<file path="src/rtl/gpio_mulcore_pkg.sv">
// rtl/gpio_mulcore_pkg.sv - shared types, default bus map and status bit layout for gpio_mulcore
package gpio_mulcore_pkg;

  typedef enum logic [1:0] {
    S_IDLE,
    S_MUL,
    S_COUNT,
    S_FINISH
  } state_e;

  localparam logic [15:0] DEF_ADDR_A1   = 16'h037F;
  localparam logic [15:0] DEF_ADDR_A2   = 16'h0388;
  localparam logic [15:0] DEF_ADDR_RESL = 16'h0390;
  localparam logic [15:0] DEF_ADDR_RESH = 16'h03A8;
  localparam logic [15:0] DEF_ADDR_ONES = 16'h0398;
  localparam logic [15:0] DEF_ADDR_CSR  = 16'h03A0;

  localparam int STAT_VALID = 0;
  localparam int STAT_READY = 1;
  localparam int STAT_ERR   = 2;
  localparam int STAT_CARRY = 3;

  localparam int   CSR_MODE_BIT = 1;
  localparam logic MODE_MUL     = 1'b0;
  localparam logic MODE_MAC     = 1'b1;

endpackage

</file>
<file path="src/rtl/gpio_mulcore_popcount.sv">
// rtl/gpio_mulcore_popcount.sv - combinational ones counter
module gpio_mulcore_popcount #(
  parameter int IN_W  = 32,
  parameter int OUT_W = $clog2(IN_W + 1)
) (
  input  logic [IN_W-1:0]  data_i,
  output logic [OUT_W-1:0] ones_o
);

  always_comb begin
    ones_o = '0;
    for (int i = 0; i < IN_W; i++) begin
      ones_o = ones_o + OUT_W'(data_i[i]);
    end
  end

endmodule

</file>
<file path="src/rtl/gpio_mulcore.sv">
// rtl/gpio_mulcore.sv - bus-mapped shift-add multiplier / MAC with popcount, status and irq
// Operands are snapshotted at start so the bus may reload A1/A2 while an operation runs.
module gpio_mulcore
  import gpio_mulcore_pkg::*;
#(
  parameter int          OP_W      = 24,
  parameter int          DATA_W    = 32,
  parameter logic [15:0] ADDR_A1   = DEF_ADDR_A1,
  parameter logic [15:0] ADDR_A2   = DEF_ADDR_A2,
  parameter logic [15:0] ADDR_RESL = DEF_ADDR_RESL,
  parameter logic [15:0] ADDR_RESH = DEF_ADDR_RESH,
  parameter logic [15:0] ADDR_ONES = DEF_ADDR_ONES,
  parameter logic [15:0] ADDR_CSR  = DEF_ADDR_CSR
) (
  input  logic              clk,
  input  logic              n_reset,
  input  logic [15:0]       saddress,
  input  logic              srd,
  input  logic              swr,
  input  logic [DATA_W-1:0] sdata_in,
  output logic [DATA_W-1:0] sdata_out,
  input  logic [31:0]       gpio_in,
  input  logic              gpio_latch,
  output logic [31:0]       gpio_in_s_insp,
  output logic [31:0]       gpio_out,
  output logic              irq
);

  localparam int ACC_W = 2 * OP_W;
  localparam int CNT_W = $clog2(OP_W);

  state_e              state_q;
  logic [OP_W-1:0]     a1_q, a2_q, wb_q;
  logic [ACC_W-1:0]    wa_q, prod_q, acc_q, acc_d;
  logic [ACC_W:0]      mac_sum;
  logic [CNT_W-1:0]    cnt_q;
  logic                mode_q, carry_pend_q;
  logic                err_q, err_d, carry_q, carry_d;
  logic [31:0]         resl_q, resh_q, insp_q;
  logic [5:0]          ones_q, ones_w;
  logic [15:0]         op_count_q;
  logic                srd_prev_q, swr_prev_q, latch_prev_q, irq_q;
  logic [DATA_W-1:0]   rdata_q, rdata_d;
  logic [63:0]         acc_ext;
  logic                rd_stb, wr_stb, busy, start_req, stat_rd, valid;
  logic                unused_bits;

  assign unused_bits = ^sdata_in;

  gpio_mulcore_popcount #(.IN_W(32)) u_popcount (
    .data_i (acc_ext[31:0]),
    .ones_o (ones_w)
  );

  always_comb begin
    rd_stb    = srd & ~srd_prev_q;
    wr_stb    = swr & ~swr_prev_q;
    busy      = (state_q != S_IDLE);
    valid     = (resh_q == 32'h0);
    start_req = wr_stb && (saddress == ADDR_CSR);
    stat_rd   = rd_stb && (saddress == ADDR_CSR);
    mac_sum   = {1'b0, acc_q} + {1'b0, prod_q};
    acc_d     = (mode_q == MODE_MUL) ? prod_q : mac_sum[ACC_W-1:0];
    acc_ext   = 64'(acc_q);
    // Clearing read and a same-cycle set: the set wins so no event is lost.
    err_d     = (err_q & ~stat_rd) | (start_req & busy);
    carry_d   = (carry_q & ~stat_rd) | ((state_q == S_FINISH) & carry_pend_q);
    rdata_d   = '0;
    case (saddress)
      ADDR_A1:   rdata_d = DATA_W'(a1_q);
      ADDR_A2:   rdata_d = DATA_W'(a2_q);
      ADDR_RESL: rdata_d = DATA_W'(resl_q);
      ADDR_RESH: rdata_d = DATA_W'(resh_q);
      ADDR_ONES: rdata_d = DATA_W'(ones_q);
      ADDR_CSR:  rdata_d = DATA_W'({carry_q, err_q, ~busy, valid});
      default:   rdata_d = '0;
    endcase
  end

  always_ff @(posedge clk or negedge n_reset) begin
    if (!n_reset) begin
      state_q      <= S_IDLE;
      a1_q         <= '0;
      a2_q         <= '0;
      wa_q         <= '0;
      wb_q         <= '0;
      prod_q       <= '0;
      acc_q        <= '0;
      cnt_q        <= '0;
      mode_q       <= MODE_MUL;
      carry_pend_q <= 1'b0;
      err_q        <= 1'b0;
      carry_q      <= 1'b0;
      resl_q       <= '0;
      resh_q       <= '0;
      ones_q       <= '0;
      op_count_q   <= '0;
      srd_prev_q   <= 1'b0;
      swr_prev_q   <= 1'b0;
      latch_prev_q <= 1'b0;
      irq_q        <= 1'b0;
      rdata_q      <= '0;
      insp_q       <= '0;
    end else begin
      srd_prev_q   <= srd;
      swr_prev_q   <= swr;
      latch_prev_q <= gpio_latch;
      err_q        <= err_d;
      carry_q      <= carry_d;
      irq_q        <= 1'b0;
      if (gpio_latch && !latch_prev_q) insp_q <= gpio_in;
      if (rd_stb) rdata_q <= rdata_d;
      if (wr_stb && (saddress == ADDR_A1)) a1_q <= sdata_in[OP_W-1:0];
      if (wr_stb && (saddress == ADDR_A2)) a2_q <= sdata_in[OP_W-1:0];

      case (state_q)
        S_IDLE: begin
          if (start_req) begin
            wa_q    <= ACC_W'(a1_q);
            wb_q    <= a2_q;
            prod_q  <= '0;
            cnt_q   <= '0;
            mode_q  <= sdata_in[CSR_MODE_BIT];
            state_q <= S_MUL;
          end
        end
        S_MUL: begin
          if (wb_q[0]) prod_q <= prod_q + wa_q;
          wa_q  <= wa_q << 1;
          wb_q  <= wb_q >> 1;
          cnt_q <= cnt_q + 1'b1;
          if (cnt_q == CNT_W'(OP_W - 1)) state_q <= S_COUNT;
        end
        S_COUNT: begin
          acc_q        <= acc_d;
          carry_pend_q <= (mode_q == MODE_MAC) & mac_sum[ACC_W];
          state_q      <= S_FINISH;
        end
        S_FINISH: begin
          resl_q     <= acc_ext[31:0];
          resh_q     <= acc_ext[63:32];
          ones_q     <= ones_w;
          irq_q      <= 1'b1;
          op_count_q <= op_count_q + 16'd1;
          state_q    <= S_IDLE;
        end
        default: state_q <= S_IDLE;
      endcase
    end
  end

  assign sdata_out      = rdata_q;
  assign gpio_in_s_insp = insp_q;
  assign gpio_out       = {16'h0, op_count_q};
  assign irq            = irq_q;

endmodule
</file>
<file path="config.mk">
export PLATFORM = asap7
export DESIGN_NAME = gpio_mulcore
export DESIGN_NICKNAME = d
export VERILOG_FILES = /design/src/rtl/gpio_mulcore_pkg.sv /design/src/rtl/gpio_mulcore_popcount.sv /design/src/rtl/gpio_mulcore.sv
export SDC_FILE = /design/constraint.sdc
export NUM_CORES = 1
export LEC_CHECK = 0
export ABC_CLOCK_PERIOD_IN_PS = 1015
export BUFFER_PORTS_ARGS = -buffer_cell BUFx2_ASAP7_75t_R
export CORE_MARGIN = 1
export CORE_UTILIZATION = 40
export CORNER = BC
export DETAILED_ROUTE_END_ITERATION = 6
export PLACE_DENSITY_LB_ADDON = 0.3
export SYNTH_ARGS = -nofsm -noshare
export SYNTH_HDL_FRONTEND = slang
export SYNTH_SLANG_ARGS = --single-unit
</file>
<file path="constraint.sdc">
# times in ps, capacitances in fF
create_clock -name clk -period 1015 [get_ports clk]
set_input_delay 152.25 -clock clk [delete_from_list [all_inputs] [get_ports clk]]
set_output_delay 152.25 -clock clk [all_outputs]
set_load 1 [all_outputs]
</file>
==> results of run 1 <==
[final timing paths]
path	start	to	cells after the start
min reg2reg	sdata_out[31]	sdata_out[31]	1
max reg2reg	acc_q[20]	ones_q[3]	18
max	acc_q[20]	ones_q[3]	18
min in group asynchronous	n_reset	wb_q[18]	1
min	sdata_out[31]	sdata_out[31]	1
max in group asynchronous	n_reset	resl_q[31]	3
[state kept, by name, summed over array words and instances (netlist names), 2 cells and up]
register        cells
cnt_q               5
wa_q               48
gpio_in_s_insp     32
wb_q               24
op_count_q         16
acc_q              48
resl_q             32
ones_q              6
a1_q               24
prod_q             48
a2_q               24
state_q             2
sdata_out          32
resh_q             16
[kinds of logic after synthesis]
kind of cell | count (synthesis) | share of synthesized area (%)
other cells | 2 | 0.02395
flops | 365 | 37.88
buf+inv | 502 | 7.792
compound gates | 823 | 24.47
fa+ha+maj | 140 | 5.588
simple gates | 682 | 16.73
xor+xnor | 171 | 7.520
[final cells by class]
| class | instances | area, sq um |
|---|---|---|
| clock inverter | 14 | 2.960 |
| tap | 278 | 8.106 |
| inverter | 296 | 12.95 |
| fill | 4646 | 506.9 |
| sequential | 365 | 138.4 |
| tie | 381 | 16.66 |
| clock buffer | 23 | 6.707 |
| timing repair buffer | 176 | 13.50 |
| multi-input combinational | 1816 | 198.5 |
[stage by stage]
| stage | area [sq um] | power, uW |
|---|---|---|
| final | 397.7 | 880.4 |
| after global routing | 397.7 | 904.9 |
| after CTS | 397.4 | 884.6 |
| after detailed placement | 387.7 | 474.0 |
| after global placement | 387.7 | 473.5 |
| after floorplan | 381.8 | 438.8 |
[cell usage after synthesis (all sizes together), types with 75 or more instances]
library cell    n
OA211          75
NAND2         210
AO21          285
OR2            92
MAJ           112
DFFASRHQN     365
AND2           84
INV           296
OAI21         105
NOR2          103
OA21          180
XOR2          102
BUF           206
[worst max-delay path: stages (launching register included)]
cell and delay (ps):
DFFASRHQNx1_ASAP7_75t_R 58, INVx1_ASAP7_75t_R 30, FAx1_ASAP7_75t_R 56, FAx1_ASAP7_75t_R 48
INVx1_ASAP7_75t_R 14, FAx1_ASAP7_75t_R 31, INVx1_ASAP7_75t_R 16, FAx1_ASAP7_75t_R 40
INVx1_ASAP7_75t_R 15, FAx1_ASAP7_75t_R 41, INVx1_ASAP7_75t_R 14, FAx1_ASAP7_75t_R 37
INVx1_ASAP7_75t_R 13, FAx1_ASAP7_75t_R 22, FAx1_ASAP7_75t_R 32, FAx1_ASAP7_75t_R 32
XNOR2x2_ASAP7_75t_R 30, XNOR2x2_ASAP7_75t_R 20, AO21x1_ASAP7_75t_R 13
[power breakdown]
| part | internal, uW | total (uW) | switching [uW] |
|---|---|---|---|
| clock | 200 | 415 | 216 |
| combinational | 35.9 | 87.7 | 51.7 |
| sequential | 368 | 377 | 8.87 |
| total | 604 | 880 | 276 |
[metal layers]
metal	up-vias	global-route usage (%)	routed length [um]
M1	9325	-	-
M6	0	0	0
M5	0	1.380	146
M4	111	1.297	759
M3	1401	18.82	4024
M2	14890	24.40	3402
M7	-	0	0
==> run summary, run 1 <==
### Status
• outcome: complete, no violations

### Yosys
• number of distinct library cells after synthesis: 46
• number of synthesized register bits: 365
• sequential fraction of the synthesis area: 37.88%
• cell area after technology mapping: 365.3 sq um
• gate count of the mapped netlist: 2685
• leading cell types by total area after synthesis: DFFASRHQNx1_ASAP7_75t_R (38%), AO21x1_ASAP7_75t_R (6.8%), NAND2x1_ASAP7_75t_R (5.0%), OA21x2_ASAP7_75t_R (5.0%), XOR2x2_ASAP7_75t_R (4.5%)
• area share of the leading cell type in the synthesized netlist: 37.88%
• top flip-flop cell by instance count after synthesis: DFFASRHQNx1_ASAP7_75t_R
• post-synth top area cell: DFFASRHQNx1_ASAP7_75t_R
• share of flip-flops with an asynchronous set or reset: 100.0%
• number of warning messages in the yosys log: 1
• syn_area_per_cell: 0.1360 sq um

### Timing
• clock skew: 7.830 ps
• Max Fclk: 1.721 GHz
• Hold Slack: 38.15 ps
• RSZ-0062 raised after global routing: false
• total count of max-transition violations in the final report: 0
• Max-Slew Margin vs Limit: 15.51%
• minimum setup slack in the final design: 434.0 ps
• clock period minus final worst setup slack: 581.0 ps
• worst slew pin tran: 270.4 ps
• total negative setup slack: 0 ps
• number of failing setup endpoints in the final timing report: 0
• final hold violation count: 0
• final clock period utilization by the worst path: 57.24%

### Setup path
• crit end category: register
• Worst Path Required: 1071 ps
• minimum setup slack among reg-to-reg paths: 434 ps
• Crit Path Class: register to register
• Critical Path AT: 637 ps
• maximum fanout along the worst path: 7
• crit start category: register

### Clocking
• Skew-Pair Late Insertion Delay: 73 ps
• post-cts gate resize count: 0
• number of buffers created by CTS: 21
• number of buffers added for setup after CTS: 0
• count of H-tree levels built during CTS: 1
• CTS tree: built
• Sinks on Clock Net: 365
• clock slew seen by the registers of the worst setup and hold paths: 15 ps
• clk buf depth: 3
• clock root buffer: BUFx8_ASAP7_75t_R
• number of buffers inserted for hold repair after clock tree synthesis: 0

### Finish
• area growth from synthesis to layout: 8.890%
• Post-layout nets: 3170
• Final Core Density: 43.96%
• final instance count without filler cells: 3349
• proportion of layout cells with a drive suffix above 1: 31.52%
• commonest cells after routing, fill and taps aside: DFFASRHQNx1_ASAP7_75t_R (365), TIEHIx1_ASAP7_75t_R (365), INVx1_ASAP7_75t_R (296)
• antenna cells: 0

### Floorplanning
• core area: 904.7 sq um
• Top-Level Pins: 182
• initial core utilization: 40.37%
• die outline width: 32.22 um
• overall die area: 1038 sq um
• DIE HEIGHT: 32.22 um
• placement row count: 111

### Routing
• sum of routed wire length over all layers: 8332 um
• total via count after detailed routing: 25.73k
• drt wl/cell: 2.488 um
• Vias per Instance: 7.682
• count of nets left with antenna violations after detail routing: 0
• Remaining DRCs: 0
• number of detailed-route iterations in the first pass: 5
• initial DRC count: 801

### Place
• Post-DP HPWL: 6053 um
• number of buffers added on ports: 157
• number of placed cells counting well taps: 3311
• last weighted congestion value of the routability-driven placer: 0.5749
• worst slack, placed: 433.6 ps

### Job
• count of maximum capacitance violations: 0

### Min path
• type of the tightest min-delay check: register to register

### GRT
• first-pass GRT wire length: 12620 um
• number of global-route vias before repair: 22.18k
• maximum number of pins on one net before global-route repair: 125
• GRT Resource Usage Total: 9.407%
• grt total ovfl: 0

### Power and ir drop
• largest vdd supply drop: 1.620 mV
• cell leakage power: 0.2353 uW
• total power per unit cell area: 2214 nW/um^2

Power figures use the tool's default switching activity.
==> run 2: changes to the inputs <==
--- a/config.mk
+++ b/config.mk
@@ -5,7 +5,7 @@
 export SDC_FILE = /design/constraint.sdc
 export NUM_CORES = 1
 export LEC_CHECK = 0
-export ABC_CLOCK_PERIOD_IN_PS = 1015
+export ABC_CLOCK_PERIOD_IN_PS = 590
 export BUFFER_PORTS_ARGS = -buffer_cell BUFx2_ASAP7_75t_R
 export CORE_MARGIN = 1
 export CORE_UTILIZATION = 40
==> constraint.sdc (replaced) <==
# times in ps, capacitances in fF
create_clock -name clk -period 590 [get_ports clk]
set_input_delay 88.5 -clock clk [delete_from_list [all_inputs] [get_ports clk]]
set_output_delay 88.5 -clock clk [all_outputs]
set_load 1 [all_outputs]
==> run summary, run 2 (synthesis gave the netlist of run 1 again) <==
### Status
• outcome: complete, no violations

### Floorplanning
• DIE HEIGHT: 32.22 um, unchanged
• placement row count: 111, unchanged
• core area: 904.7 sq um, unchanged
• initial core utilization: 40.37%, unchanged
• overall die area: 1038 sq um, unchanged
• die outline width: 32.22 um, unchanged
• Top-Level Pins: 182, unchanged

### GRT
• maximum number of pins on one net before global-route repair: 115, -8.0%
• first-pass GRT wire length: 12830 um, +1.7%
• GRT Resource Usage Total: 9.607%, +0.20 points
• number of global-route vias before repair: 22.34k, +0.72%
• grt total ovfl: 0, unchanged

### Finish
• final instance count without filler cells: 3366, +0.51%
• antenna cells: 0, unchanged
• area growth from synthesis to layout: 9.085%
• commonest cells after routing, fill and taps aside: DFFASRHQNx1_ASAP7_75t_R (365), TIEHIx1_ASAP7_75t_R (365), INVx1_ASAP7_75t_R (296)
• proportion of layout cells with a drive suffix above 1: 31.90%, +0.38 points
• Post-layout nets: 3188, +0.57%
• Final Core Density: 44.04%, +0.079 points
• largest registers: acc_q: 48 flops, prod_q: 48 flops, wa_q: 48 flops

### Setup path
• minimum setup slack among reg-to-reg paths: 19 ps, -415 ps
• cell with the largest stage delay on the worst path: DFFASRHQNx1_ASAP7_75t_R
• worst flop-to-flop path endpoint: ones_q[3]
• Crit Path Class: register to register
• Critical Path AT: 624 ps, -12 ps
• Worst Path Required: 644 ps, -427 ps
• Worst path max stage delay: 52 ps, -5 ps
• Crit path top cell by count: FAx1_ASAP7_75t_R
• Critical Path, Cell by Cell: XNOR2x2, FAx1, INVx1, FAx1, INVx1, FAx1, INVx1, FAx1, INVx1, FAx1, INVx1, FAx1, INVx1, FAx1, FAx1, FAx1, XNOR2x2, XNOR2x2, AO21x1
• crit start category: register
• cell count of the worst reg-to-reg path: 19, +1
• FF-to-FF Start: acc_q[0]
• maximum fanout along the worst path: 4, -3
• crit end category: register

### Power and ir drop
• switching pwr: 448.4 uW, +62%
• Clk network pwr share: 47.2%, about the same
• Internal Dissipation: 1066 uW, +77%
• Tot Pwr: 1515 uW, +72%
• switching fraction of total power: 29.61%, -1.8 points
• largest vdd supply drop: 2.260 mV, +39%
• proportion of power drawn by combinational gates: 10.0%, about the same
• total power per unit cell area: 3801 nW/um^2, +72%
• fraction of power consumed by sequential logic: 42.9%, about the same
• cell leakage power: 0.2387 uW, +1.4%

### Min path
• type of the tightest min-delay check: primary input to register
• worst hold path stage count: 1, unchanged
• worst hold endpoint: latch_prev_q
• min-delay src: gpio_latch

### Timing
• Max Fclk: 1.752 GHz, +1.8%
• minimum setup slack in the final design: 19.37 ps, -414.6 ps
• RSZ-0062 raised after global routing: false
• Max-Slew Margin vs Limit: 26.08%, +11 points
• worst slew pin tran: 236.5 ps, -33.82 ps
• number of failing setup endpoints in the final timing report: 0, unchanged
• final clock period utilization by the worst path: 96.72%, +39 points
• clock period minus final worst setup slack: 570.6 ps, -10.40 ps
• final hold violation count: 0, unchanged
• total negative setup slack: 0 ps, unchanged
• clock skew: 9.430 ps, +1.601 ps
• total count of max-transition violations in the final report: 0, unchanged

### Clocking
• count of H-tree levels built during CTS: 1, unchanged
• Skew-Pair Late Insertion Delay: 73 ps, about the same
• CTS tree: built
• clock root buffer: BUFx8_ASAP7_75t_R
• clk buf depth: 3, unchanged
• post-cts gate resize count: 0, unchanged
• Sinks on Clock Net: 365, unchanged
• clock slew seen by the registers of the worst setup and hold paths: 16 ps, about the same
• number of buffers created by CTS: 21, unchanged

### Routing
• Vias per Instance: 7.709, +0.35%
• Remaining DRCs: 0, unchanged
• initial DRC count: 699, -13%
• count of nets left with antenna violations after detail routing: 0, unchanged
• drt wl/cell: 2.527 um, +1.6%
• total via count after detailed routing: 25.95k, +0.86%
• number of detailed-route iterations in the first pass: 4, -1
• sum of routed wire length over all layers: 8505 um, +2.1%

### Job
• count of maximum capacitance violations: 0, unchanged

### Place
• last weighted congestion value of the routability-driven placer: 0.5726, -0.40%
• number of buffers added on ports: 157, unchanged
• number of placed cells counting well taps: 3326, +0.45%
• Post-DP HPWL: 6215 um, +2.7%
• worst slack, placed: 24.55 ps, -409.0 ps

## run 2: cell types whose count changed in the layout (fill, tap and decap cells not counted)
cell and delta:
BUFx2_ASAP7_75t_R +1, BUFx3_ASAP7_75t_R +13, BUFx8_ASAP7_75t_R +2, INVx3_ASAP7_75t_R +3, BUFx12_ASAP7_75t_R +2, CKINVDCx6p67_ASAP7_75t_R -1, CKINVDCx8_ASAP7_75t_R -2, BUFx6f_ASAP7_75t_R +5
INVx5_ASAP7_75t_R -3, CKINVDCx5p33_ASAP7_75t_R -3
## run 2: area by class of cell
class / instances / area, sq um
inverter: 296 / 12.95
timing repair buffer: 194 / 15.37
multi-input combinational: 1816 / 198.5
clock buffer: 28 / 7.596
clock inverter: 8 / 0.9185
tie: 381 / 16.66
sequential: 365 / 138.4
fill: 4687 / 506.2
tap: 278 / 8.106
## run 2: per-layer routing
layer / GRT usage [%] / wire, um / vias up
M7: 0 / 0 / -
M6: 0 / 0 / 0
M5: 0.9034 / 98 / 0
M4: 1.659 / 878 / 92
M3: 19.45 / 4125 / 1514
M2: 24.79 / 3403 / 14980
M1: - / - / 9359
## run 2: worst max-delay path, delay by kind of cell (launching register included)
family | cells | cell delay (ps)
fa+ha+maj | 9 | 319
xor+xnor | 3 | 81
buf+inv | 6 | 87
compound gates | 1 | 13
flops | 1 | 52
## run 2: how the worst max path moves through the flow
| stage | start | to | slack [ps] | cells after the start |
|---|---|---|---|---|
| after CTS | acc_q[0] | ones_q[3] | 18 | 19 |
| final | acc_q[0] | ones_q[3] | 19 | 19 |
| after global placement | acc_q[0] | ones_q[3] | 31 | 19 |
| after global routing | acc_q[0] | ones_q[3] | 0.7 | 19 |
| after detailed placement | acc_q[0] | ones_q[3] | 25 | 19 |
| after floorplan | acc_q[0] | ones_q[3] | 56 | 19 |
## run 2: stage by stage
stage | area [sq um] | hold WS [ps]
4_1_cts | 397.9 | 12.36
3_3_place_gp | 389.3 | 38.13
5_1_grt | 398.4 | 11.12
6_report | 398.4 | 15.44
2_1_floorplan | 381.8 | 36.83
3_5_place_dp | 389.3 | 38.40
## run 2: timing repair
item                       in CTS  in global routing
hold buffers                    0                  0
setup endpoints to repair       0                  1
setup buffers                   0                  3
## run 2: power by group through the flow
stage	combinational, uW	sequential, uW	clock (uW)
floorplan	92.4	662	0
global placement	149	665	0
detailed placement	150	666	0
CTS	150	650	723
global route	161	650	748
finish	151	649	714
==> run 3: changes to the inputs <==
--- a/config.mk
+++ b/config.mk
@@ -7,10 +7,11 @@
 export LEC_CHECK = 0
 export ABC_CLOCK_PERIOD_IN_PS = 590
 export BUFFER_PORTS_ARGS = -buffer_cell BUFx2_ASAP7_75t_R
-export CORE_MARGIN = 1
+export CORE_MARGIN = 1.2
 export CORE_UTILIZATION = 40
 export CORNER = BC
 export DETAILED_ROUTE_END_ITERATION = 6
+export GPL_TIMING_DRIVEN = 0
 export PLACE_DENSITY_LB_ADDON = 0.3
 export SYNTH_ARGS = -nofsm -noshare
 export SYNTH_HDL_FRONTEND = slang
==> run summary, run 3 (synthesis gave the netlist of run 1 again) <==
### Status
• outcome: complete, no violations

### Timing
• total count of max-transition violations in the final report: 0, unchanged
• total negative setup slack: 0 ps, unchanged
• final clock period utilization by the worst path: 95.78%, -0.93 points
• minimum setup slack in the final design: 24.89 ps, +5.513 ps
• Hold Slack: 12.42 ps, -3.019 ps
• worst slew pin tran: 276.5 ps, +39.91 ps
• clock skew: 9.856 ps, +0.4260 ps
• number of failing setup endpoints in the final timing report: 0, unchanged
• final hold violation count: 0, unchanged
• clock period minus final worst setup slack: 565.1 ps, -5.513 ps
• Max-Slew Margin vs Limit: 13.61%, -12 points
• Max Fclk: 1.770 GHz, +0.98%

### Setup path
• crit end category: register
• kind of cell adding the most delay to the critical path: adder cells
• maximum fanout along the worst path: 4, unchanged
• Worst Path Required: 650 ps, +6 ps
• count of buffering cells on the critical path with inverters included: 6, unchanged
• Crit path top cell by count: FAx1_ASAP7_75t_R
• Critical Path, Cell by Cell: XNOR2x2, FAx1, INVx1, FAx1, INVx1, FAx1, INVx1, FAx1, INVx1, FAx1, INVx1, FAx1, INVx1, FAx1, FAx1, FAx1, XNOR2x2, XNOR2x2, AO21x1
• Worst path max stage delay: 51 ps, about the same
• Crit Path Class: register to register
• cell with the largest stage delay on the worst path: DFFASRHQNx1_ASAP7_75t_R
• Critical Path AT: 625 ps, about the same
• crit start category: register

### Clocking
• number of buffers created by CTS: 22, +4.8%
• count of H-tree levels built during CTS: 1, unchanged
• Skew-Pair Late Insertion Delay: 76 ps, +3 ps
• clock slew seen by the registers of the worst setup and hold paths: 14 ps, -2 ps
• clk buf depth: 3, unchanged
• Sinks on Clock Net: 365, unchanged
• CTS tree: built
• clock root buffer: BUFx8_ASAP7_75t_R

### Routing
• routed length on M3: 4507 um, +9.3%
• DRT M2 WL: 3604 um, +5.9%
• initial DRC count: 736, +5.3%
• drt wl/cell: 2.667 um, +5.5%
• Remaining DRCs: 0, unchanged
• total via count after detailed routing: 27.09k, +4.4%
• sum of routed wire length over all layers: 9485 um, +12%
• number of detailed-route iterations in the first pass: 4, unchanged
• M4 Wirelength: 1187 um, +35%
• highest routing layer actually used: M6
• count of nets left with antenna violations after detail routing: 0, unchanged
• Vias per Instance: 7.616, -1.2%

### Finish
• antenna cells: 0, unchanged
• final instance count without filler cells: 3557, +5.7%
• area growth from synthesis to layout: 13.18%
• largest registers: acc_q: 48 flops, prod_q: 48 flops, wa_q: 48 flops
• proportion of layout cells with a drive suffix above 1: 35.83%, +3.9 points
• Final Core Density: 45.78%, +1.7 points
• Post-layout nets: 3379, +6.0%
• commonest cells after routing, fill and taps aside: DFFASRHQNx1_ASAP7_75t_R (365), TIEHIx1_ASAP7_75t_R (365), BUFx2_ASAP7_75t_R (348)

### Place
• Post-DP HPWL: 7420 um, +19%
• number of buffers added on ports: 157, unchanged
• worst slack, placed: 8.700 ps, -15.85 ps
• last weighted congestion value of the routability-driven placer: 0.6105, +6.6%
• number of placed cells counting well taps: 3502, +5.3%

### Min path
• type of the tightest min-delay check: primary input to register

### GRT
• first-pass GRT wire length: 13820 um, +7.7%
• GRT Resource Usage Total: 10.30%, +0.70 points
• maximum number of pins on one net before global-route repair: 113, -1.7%
• number of global-route vias before repair: 22.83k, +2.2%
• grt total ovfl: 0, unchanged

### Power and ir drop
• switching fraction of total power: 30.07%, +0.47 points
• Internal Dissipation: 1080 uW, +1.4%
• fraction of power consumed by sequential logic: 42.0%, -0.9 points
• cell leakage power: 0.2568 uW, +7.6%
• largest vdd supply drop: 2.318 mV, +2.6%
• proportion of power drawn by combinational gates: 10.2%, +0.2 points
• switching pwr: 464.8 uW, +3.7%
• total power per unit cell area: 3739 nW/um^2, -1.6%
• Clk network pwr share: 47.8%, +0.6 points

### Floorplanning
• Top-Level Pins: 182, unchanged
• placement row count: 111, unchanged
• overall die area: 1064 sq um, +2.5%
• die outline width: 32.62 um, +1.2%
• core area: 903.1 sq um, -0.18%
• DIE HEIGHT: 32.62 um, +1.2%
• initial core utilization: 40.45%, +0.072 points

### Job
• count of maximum capacitance violations: 0, unchanged

[run 3: cell types whose count changed in the layout (fill, tap and decap cells not counted), moves of 2 or more]
cell,before,now
NAND2x1_ASAP7_75t_R,208,210
BUFx5_ASAP7_75t_R,0,2
BUFx2_ASAP7_75t_R,157,348
BUFx3_ASAP7_75t_R,30,24
INVx2_ASAP7_75t_R,0,2
BUFx16f_ASAP7_75t_R,19,22
INVx3_ASAP7_75t_R,3,1
INVx5_ASAP7_75t_R,2,5
NAND2x2_ASAP7_75t_R,2,0
INVx1_ASAP7_75t_R,296,294
CKINVDCx6p67_ASAP7_75t_R,0,2
BUFx8_ASAP7_75t_R,7,5
[run 3: layout make-up]
cell class	instances	area [sq um]
well taps	278	8.106
flip-flops and latches	365	138.4
plain buffers	206	15.51
tie cells	381	16.66
multi-input cells	1816	198.3
fillers	4703	489.7
repair buffers	178	14.32
clock inverters	10	1.458
clock buffers	27	7.655
inverters	296	12.98
[run 3: power groups by stage]
stage	Sequential [uW]	Combinational [uW]	Clock, uW
2_1_floorplan	662	92.4	0
3_3_place_gp	674	153	0
3_5_place_dp	664	157	0
4_1_cts	649	157	746
5_1_grt	650	167	774
6_report	649	157	739
[run 3: final timing paths]
path                          startpoint  slack, ps                  to  cells past startpoint
max reg2reg                     acc_q[0]         25           ones_q[3]                     19
min reg2reg                sdata_out[29]         38       sdata_out[29]                      1
min in group asynchronous        n_reset         25            wa_q[22]                      1
max                             acc_q[0]         25           ones_q[3]                     19
max in group asynchronous        n_reset        349  gpio_in_s_insp[11]                      3
min                           gpio_latch         12        latch_prev_q                      1
[run 3: per-stage QoR]
step / area [sq um] / power [uW]
after global routing: 413.4 / 1591
final: 413.4 / 1546
after detailed placement: 402.6 / 820.9
after floorplan: 381.8 / 754.6
after global placement: 401.4 / 827.1
after CTS: 411.7 / 1552
[run 3: metal layers]
layer / vias up / GRT usage, %
M1: 9743 / -
M2: 15470 / 26.00
M3: 1741 / 20.47
M4: 134 / 2.459
M5: 4 / 1.394
M6: 0 / 0
M7: - / 0
[run 3: what timing repair did]
item,CTS,global route
resized for setup,0,2
hold buffers,0,0
setup buffers,0,18
endpoints found under the setup margin,0,3
